## config.mk

```make
export PLATFORM = asap7
export DESIGN_NAME = sum_uart_tx
export DESIGN_NICKNAME = d
export VERILOG_FILES = /design/src/rtl/sum_uart_tx.sv
export SDC_FILE = /design/constraint.sdc
export NUM_CORES = 1
export LEC_CHECK = 0
export BUFFER_PORTS_ARGS = -buffer_cell BUFx2_ASAP7_75t_R
export CAP_MARGIN = 20
export CELL_PAD_IN_SITES_DETAIL_PLACEMENT = 2
export CELL_PAD_IN_SITES_GLOBAL_PLACEMENT = 2
export CORE_MARGIN = 0.75
export CORE_UTILIZATION = 36
export CORNER = BC
export DETAILED_ROUTE_END_ITERATION = 8
export PLACE_DENSITY_LB_ADDON = 0.1
export SLEW_MARGIN = 20
export SYNTH_ARGS = -nofsm -noshare
export SYNTH_HDL_FRONTEND = slang
export SYNTH_SLANG_ARGS = --single-unit
```

## constraint.sdc

```tcl
# times in ps, capacitances in fF
create_clock -name clk -period 160 [get_ports clk]
set_input_delay 8 -clock clk [delete_from_list [all_inputs] [get_ports clk]]
set_output_delay 8 -clock clk [all_outputs]
set_load 5 [all_outputs]
```

## src/rtl/sum_uart_tx.sv

```systemverilog
// rtl/sum_uart_tx.sv - UART 8N1 transmitter for the adder sum, valid/ready input, clock-enable gated.
// Outputs are registered; frame length is exactly 10*CLKS_PER_BIT enabled cycles.
module sum_uart_tx #(
  parameter int unsigned CLKS_PER_BIT = 16,
  localparam int unsigned CNT_W = $clog2(CLKS_PER_BIT)
) (
  input  logic       clk,
  input  logic       rst_n,
  input  logic       ena,
  input  logic [7:0] in_data,
  input  logic       in_valid,
  output logic       in_ready,
  output logic       tx,
  output logic       busy,
  output logic       frame_done
);

  if (CLKS_PER_BIT < 2 || CLKS_PER_BIT > 65535) begin : g_bad_clks_per_bit
    $error("sum_uart_tx: CLKS_PER_BIT must be in 2..65535");
  end

  typedef enum logic [1:0] {
    S_IDLE,
    S_START,
    S_DATA,
    S_STOP
  } state_t;

  localparam logic [CNT_W-1:0] CNT_LAST = CNT_W'(CLKS_PER_BIT - 1);
  localparam logic [CNT_W-1:0] CNT_ONE  = CNT_W'(1);

  state_t           state_q, state_d;
  logic [CNT_W-1:0] cnt_q, cnt_d;
  logic [2:0]       bit_idx_q, bit_idx_d;
  logic [7:0]       shift_q, shift_d;
  logic             tx_q, tx_d;
  logic             ready_q, ready_d;
  logic             busy_q, busy_d;
  logic             done_q, done_d;
  logic             cnt_last;

  assign cnt_last = (cnt_q == CNT_LAST);

  always_ff @(posedge clk or negedge rst_n) begin
    if (!rst_n) begin
      state_q   <= S_IDLE;
      cnt_q     <= '0;
      bit_idx_q <= '0;
      shift_q   <= '0;
      tx_q      <= 1'b1;
      ready_q   <= 1'b1;
      busy_q    <= 1'b0;
      done_q    <= 1'b0;
    end else begin
      state_q   <= state_d;
      cnt_q     <= cnt_d;
      bit_idx_q <= bit_idx_d;
      shift_q   <= shift_d;
      tx_q      <= tx_d;
      ready_q   <= ready_d;
      busy_q    <= busy_d;
      done_q    <= done_d;
    end
  end

  // With ena low every register keeps its value, including a pending frame_done.
  always_comb begin
    state_d   = state_q;
    cnt_d     = cnt_q;
    bit_idx_d = bit_idx_q;
    shift_d   = shift_q;
    tx_d      = tx_q;
    ready_d   = ready_q;
    busy_d    = busy_q;
    done_d    = done_q;

    if (ena) begin
      done_d = 1'b0;
      case (state_q)
        S_IDLE: begin
          tx_d = 1'b1;
          if (in_valid && ready_q) begin
            shift_d = in_data;
            state_d = S_START;
            tx_d    = 1'b0;
            cnt_d   = '0;
            ready_d = 1'b0;
            busy_d  = 1'b1;
          end
        end
        S_START: begin
          if (cnt_last) begin
            cnt_d     = '0;
            state_d   = S_DATA;
            bit_idx_d = 3'd0;
            tx_d      = shift_q[0];
          end else begin
            cnt_d = cnt_q + CNT_ONE;
          end
        end
        S_DATA: begin
          if (cnt_last) begin
            cnt_d = '0;
            if (bit_idx_q == 3'd7) begin
              state_d = S_STOP;
              tx_d    = 1'b1;
            end else begin
              bit_idx_d = bit_idx_q + 3'd1;
              shift_d   = {1'b0, shift_q[7:1]};
              tx_d      = shift_q[1];
            end
          end else begin
            cnt_d = cnt_q + CNT_ONE;
          end
        end
        S_STOP: begin
          if (cnt_last) begin
            cnt_d   = '0;
            state_d = S_IDLE;
            tx_d    = 1'b1;
            ready_d = 1'b1;
            busy_d  = 1'b0;
            done_d  = 1'b1;
          end else begin
            cnt_d = cnt_q + CNT_ONE;
          end
        end
        default: begin
          state_d = S_IDLE;
          tx_d    = 1'b1;
          ready_d = 1'b1;
          busy_d  = 1'b0;
        end
      endcase
    end
  end

  assign in_ready   = ready_q;
  assign tx         = tx_q;
  assign busy       = busy_q;
  assign frame_done = done_q;

endmodule

```

* After elaboration in Yosys (flattened, before gate mapping) *
Index checks and enable logic that the tools add are counted.

cells by class
  $add $sub $neg = 2
  eq/ne operators = 11
  multiplexer cells = 30
  reductions and logical operators = 12

operators with widths
  operator                                                                number
  8-bit 2-to-1 mux                                                        3
  8-bit case mux with 2 select lines                                      1
  2-bit != test (second input constant)                                   6
  1-bit 2-to-1 mux                                                        10
  2-bit 2-to-1 mux                                                        5
  5-bit AND reduction                                                     2
  3-bit 2-to-1 mux                                                        3
  4-bit 2-to-1 mux                                                        2
  2-bit case mux with 4 select lines                                      1
  4-bit case mux with 2 select lines                                      1
  4-bit AND reduction                                                     2
  3-bit case mux with 2 select lines                                      1
  6-bit AND reduction                                                     1
  2-bit nonzero test                                                      3
  4-bit by 1-bit adder with 4-bit output (second input constant)          1
  2-bit equality test (second input constant)                             2
  4-bit equality test (second input constant)                             1
  1-bit case mux with 2 select lines                                      2
  1-bit case mux with 4 select lines                                      1
  3-bit by 1-bit adder with 3-bit output (second input constant)          1
  3-bit equality test (second input constant)                             1
  3-bit OR reduction                                                      1
  2-bit by 1-bit equality test with 1-bit output (second input constant)  1
  2-bit zero test                                                         1
  other kinds (2)                                                         2

storage, ports and cells
  register bits = 21
  output and inout bits = 4

* Depth between registers and ports, before layout *
Gate-level depths: netlist (run 1).

  word-level depth = 4
  gate-level depth with buffers = 6
  gate-level depth less buffers = 4

* Worst setup path after synthesis (run 1) *
No wires, ideal clock.

  kind = flip-flop to flip-flop
  start = reg cnt_q[0]
  end = reg shift_q[1]
  library setup time = 14.7 ps
  arrival time = 173.5 ps
  required time = 145.3 ps
  setup slack = -28.2 ps
  stages on the path, launching flop included = 7
  buffers on the path = 2
  period minus slack after synthesis = 188.2 ps
  cell sequence = DFFASRHQNx1 > BUFx6f > OR4x1 > BUFx6f > OAI21x1 > AO31x2 > OA21x2

between the ends
  cells in the longest elaborated chain, start to end = 3

ends and longest elaborated chain
  item                                  line  RTL
  start: declaration                    33    logic [CNT_W-1:0] cnt_q, cnt_d;
  start signal: assignment              56    cnt_q <= cnt_d;
  4-bit equality test                   42    assign cnt_last = (cnt_q == CNT_LAST);
  2-bit != test (no source line)        -
  5-bit AND reduction (no source line)  -
  end signal: assignment                58    shift_q <= shift_d;
  end: declaration                      35    logic [7:0] shift_q, shift_d;

Every way passes these cells.
A chain may end at the register's enable or synchronous reset.

* Final worst setup path (run 1) *
  start = reg cnt_q[1]
  end = reg shift_q[5]

Same word-level chain as after synthesis.

==> results of run 1 <==
-- per-stage QoR --
| step | hold slack (ps) | std cells | utilization |
|---|---|---|---|
| 3_5_place_dp | 20.13 | 243 | 0.4628 |
| 3_3_place_gp | 19.66 | 243 | 0.4628 |
| 2_1_floorplan | -17.79 | 160 | - |
| 6_report | 8.592 | 264 | 0.4985 |
| 4_1_cts | 0.4537 | 262 | 0.4956 |
| 5_1_grt | 7.230 | 264 | 0.4985 |
-- logic make-up (layout without fill, tap and decap cells) --
| logic type | Yosys count | count (layout) | share of synthesized area |
|---|---|---|---|
| xor+xnor | 1 | 1 | 0.007829 |
| compound gates | 45 | 45 | 0.2890 |
| other cells | 1 | 21 | 0.002135 |
| simple gates | 42 | 42 | 0.2043 |
| flops | 21 | 21 | 0.3886 |
| buf+inv | 30 | 80 | 0.1082 |
-- repair_timing --
action,in CTS,in global routing
pin swaps,3,11
setup buffers,2,1
resized for setup,5,0
endpoints found under the setup margin,14,17
hold endpoints to repair,29,1
hold buffers,13,1
-- layer usage --
metal	vias up	track usage	wire [µm]
M1	596	-	-
M2	872	0.1732	192
M3	59	0.1672	255
M4	16	0.01356	21
M5	0	0.02678	15
M6	0	0	0
M7	-	0	0
-- area by class of cell --
type	instances	area [µm²]	area share
tie	21	0.9185	0.03367
clock buffer	4	0.4520	0.01657
tap	54	1.575	0.05772
multi-input combinational	88	10.50	0.3848
inverter	19	0.9040	0.03314
sequential	21	7.961	0.2918
timing repair buffer	57	4.972	0.1823
-- power by group --
group	internal, W	leakage [nW]	switching (W)
Combinational	0.000375	11.6	0.000374
Clock	0.0000679	0.359	0.0000649
Sequential	0.000295	2.43	0.0000399
-- synthesized netlist by cell type --
cell and number:
NOR3x1 2, BUFx4 1, TIEHIx1 1, AO21x1 10
AND4x1 2, OAI22x1 1, OA211x2 1, NOR2x1 5
NAND3x2 1, AND3x1 11, AO31x2 9, OR3x4 1
OR3x2 2, INVx1 18, OAI21x1 6, NAND2x1 7
AND2x2 3, BUFx3 1, AOI22x1 1, AND3x2 1
INVx5 1, OR3x1 4, AOI21x1 3, BUFx6f 6
XNOR2x2 1, AO22x1 2, BUFx5 1, BUFx2 2
DFFASRHQNx1 21, OR4x1 3, OA21x2 12
-- final timing paths --
kind                          start           end  cells after the start
max in group asynchronous     rst_n  bit_idx_q[0]                      5
min reg2reg                    busy          busy                      2
max                        cnt_q[1]    shift_q[5]                      5
min in group clk           in_valid            tx                      4
max reg2reg                cnt_q[1]    shift_q[5]                      5
min                           rst_n      in_ready                      5
-- registers in the layout, summed over array words and instances, names as in the netlist --
name and cells:
bit_idx_q 3, in_ready 1, state_q 2, cnt_q 4, frame_done 1, shift_q 8, tx 1, busy 1
-- worst max-delay path, stage by stage (launching register included) --
cell and delay, ps:
DFFASRHQNx1 47, OR4x2 41, OAI21x1 13, BUFx6f 20, AO31x2 17, OA21x2 16
==> impl_metrics.ini, run 1 <==
[layout]
nNetsFinal = 223
final_cell_area_um2 = 27.28
nFillCells = 384
layout-drive-gt1-share = 0.4714
diodes = 0
final_common_cell = BUFx2
final_cell_mix = BUFx2, DFFASRHQNx1, TIEHIx1, BUFx3, INVx1
area_growth_pct = 33.17

[grt]
grt_pass1_vias = 1558
grt_usage = 0.07866
grt_max_degree = 20
grt_pass1_wl_um = 765
gr-total-overflow = 0

[sta]
fmax_mhz = 5971
relSlewSlack = 0.7953
final-hold-violation-count = 0
tightest_slew_ps = 65.52
tns_ps = -65.77
fin_crit_sh = 1.047
skew_ps = 3.704
setup_viol = 13
period_minus_slack_ps = 167.5
worst_slack_ps = -7.475
slew_violations = 0
rsz0062_at_grt = yes

[die]
initial_core_util = 0.3744
io_pins = 16
die_w_um = 9.043
rows = 27
die_y_um = 9.043
die_area_um2 = 81.78
core_um2 = 54.72

[clock_network]
cts-root-buf = BUFx2
htreeDepth = 1
path_clk_slew_ps = 29
cts_tree = built
clock-sinks = 21
clock_latency_ps = 36
cts_buffers = 3
cts.path.max_buffers = 2

[logic_synthesis]
synth_warnings = 1
syn_area_per_cell_um2 = 0.1463
yosysSeqAreaShare = 0.3886
ys_seq_elements = 21
yosys.area.top_type_share = 0.3886
yosysTopAreaCell = DFFASRHQNx1
yosys-top-cells-area = DFFASRHQNx1, AO31x2, OA21x2
synth.distinct_cells = 31
synth_area_um2 = 20.49
synth_cells = 140

[route]
ant_nets = 0
vias_per_cell = 5.845
vias = 1543
drc = 0
drt_iter0_drc = 32
dr.pass1.iters = 4
wl_per_cell_um = 1.837
wirelength_um = 485

[setup_path]
start_kind = register
rrSetupSlack_ps = -7
end_kind = register
worstPathArrival_ps = 191
required_ps = 183
path_max_fanout = 9
path_class = reg -> reg

[placed_design]
routabilityCongestion = 0.5919
dp_worst_setup_slack_ps = -10.45
hpwl_um = 349.3
numPortBuffers = 15
post_dp_cell_area_um2 = 25.33

[power]
p_total_w = 0.001215
ir_drop_mv = 6.896
leakage_nw = 14.38
power_density_nw_per_um2 = 44550

[status]
violations = setup timing
status = complete, but fails checks

[worst_hold_path]
worstHoldPathType = in -> async

[flow_run]
max-cap-violations = 0
(Power assumes the default switching activity.)
==> inputs of run 2 (changes only) <==
Settings changed: SKIP_CTS_REPAIR_TIMING from default to 1.
==> run 2 against run 1 <==
Compared with the run above: the run still ends with setup timing unresolved; setup slack got worse by 0.40 ps; count of clock-buffer cells in the layout unchanged; combinational power about the same; maximum frequency shrank 0.24%; critical path depth is the same; core utilization grew 0.21 points; global-route usage shrank 0.55 points; register-to-register slack barely moved; clock skew decreased by 0.92 ps; critical path type unchanged; highest routed layer unchanged.
==> impl_metrics.ini, run 2 (synthesis gave the netlist of run 1 again) <==
[setup_path]
start_kind = register
path_max_fanout = 9
critPathLaunch = cnt_q[3]
worstPathArrival_ps = 192
required_ps = 184
path_class = reg -> reg
r2r-start = cnt_q[3]
end_kind = register

[sta]
setup_viol = 13
relSlewSlack = 0.7883
fin_crit_sh = 1.049
slew_violations = 0
skew_ps = 2.779
period_minus_slack_ps = 167.9
tightest_slew_ps = 67.75
final-hold-violation-count = 0
rsz0062_at_grt = yes
fmax_mhz = 5957
worst_slack_ps = -7.873

[route]
vias_per_cell = 5.799
drc = 0
ant_nets = 0
drt_iter0_drc = 25
wl_per_cell_um = 1.780
vias = 1531
dr.pass1.iters = 4
wirelength_um = 470

[clock_network]
path_clk_slew_ps = 28
cts_tree = built
cts.path.max_buffers = 2
htreeDepth = 1
clock_latency_ps = 36
cts_buffers = 3
cts-root-buf = BUFx2
clock-sinks = 21

[status]
violations = setup timing
status = complete, but fails checks

[layout]
stdcell_count = 264
reg_top3 = shift_q x8, cnt_q x4, bit_idx_q x3
nFillCells = 390
regMostFlops = shift_q
layout-drive-gt1-share = 0.4714
area_growth_pct = 33.74
largest_reg_flops = 8
final_cell_mix = BUFx2, DFFASRHQNx1, TIEHIx1, BUFx3, INVx1
diodes = 0
final_common_cell = BUFx2
nNetsFinal = 223

[die]
die_w_um = 9.043
rows = 27
io_pins = 16
initial_core_util = 0.3744
die_area_um2 = 81.78
core_um2 = 54.72
die_y_um = 9.043

[grt]
gr-total-overflow = 0
grt_pass1_wl_um = 717
grt_max_degree = 22
grt_usage = 0.07321
grt_pass1_vias = 1468

[placed_design]
numPortBuffers = 15
dp.cells = 243
routabilityCongestion = 0.5919
dp_worst_setup_slack_ps = -10.45
hpwl_um = 349.3

[flow_run]
max-cap-violations = 0

[power]
comb_power_share = 0.615
power_density_nw_per_um2 = 44390
leakage_nw = 14.62
switching_share = 0.3924
pwr-share-clk = 0.109
p_seq_frac = 0.276
internal-power_w = 0.0007389
ir_drop_mv = 6.924
switchingPower_w = 0.0004773

[worst_hold_path]
worstHoldPathType = in -> async
==> run 2: cell types whose count changed in the layout (fill, tap and decap cells not counted) <==
cell,delta
BUFx3,-1
BUFx6f,+1
AND2x2,-1
AND2x4,+1
==> run 2: stage by stage <==
| step | utilization | power, W | cell area, µm² | hold WS, ps | TNS (ps) |
|---|---|---|---|---|---|
| after CTS | 0.4711 | 0.001190 | 25.78 | -21.06 | -171.3 |
| after global placement | 0.4628 | 0.001045 | 25.33 | 19.66 | -92.74 |
| after floorplan | - | 0.0008952 | 21.45 | -17.79 | -266.9 |
| after detailed placement | 0.4628 | 0.001057 | 25.33 | 20.13 | -112.9 |
| final | 0.5007 | 0.001216 | 27.40 | 8.495 | -79.21 |
| after global routing | 0.5007 | 0.001261 | 27.40 | 7.241 | -156.0 |
==> run 2: metal layers <==
metal / part of all wire / GRT usage / up-vias / wire (µm)
M4: 0.040 / 0.01461 / 16 / 19
M2: 0.40 / 0.1668 / 868 / 190
M3: 0.52 / 0.1507 / 51 / 245
M7: 0 / 0 / - / 0
M6: 0 / 0 / 0 / 0
M1: - / - / 596 / -
M5: 0.032 / 0.02295 / 0 / 15
==> run 2: power by group through the flow <==
stage | clock network [W] | logic (W) | registers [W]
after floorplan | 0 | 0.000548 | 0.000347
after global placement | 0 | 0.000705 | 0.000340
after detailed placement | 0 | 0.000714 | 0.000343
after CTS | 0.000134 | 0.000719 | 0.000337
after global routing | 0.000140 | 0.000781 | 0.000340
final | 0.000133 | 0.000748 | 0.000335
==> run 2: cell type report <==
cell class                      count  area [µm²]  share of cell area
Tie cell                           21      0.9185             0.03353
Sequential cell                    21       7.961              0.2906
Clock buffer                        4      0.4520             0.01650
Multi-Input combinational cell     88       10.56              0.3853
Tap cell                           54       1.575             0.05748
Inverter                           19      0.9040             0.03300
Timing Repair Buffer               57       5.030              0.1836
==> run 2: worst max-delay path, cell delays in order, from the launching register on <==
cell,delay (ps)
DFFASRHQNx1,50
OR4x2,39
OAI21x1,13
BUFx6f,19
AO31x2,17
OA21x2,16
==> run 2: final timing paths <==
path	cells after the start	end	slack [ps]
setup / recovery	5	shift_q[5]	-8
hold / removal	5	in_ready	8
setup reg to reg	5	shift_q[5]	-8
hold reg to reg	2	cnt_q[2]	51
max in group asynchronous	5	cnt_q[2]	117
min in group clk	4	shift_q[7]	9
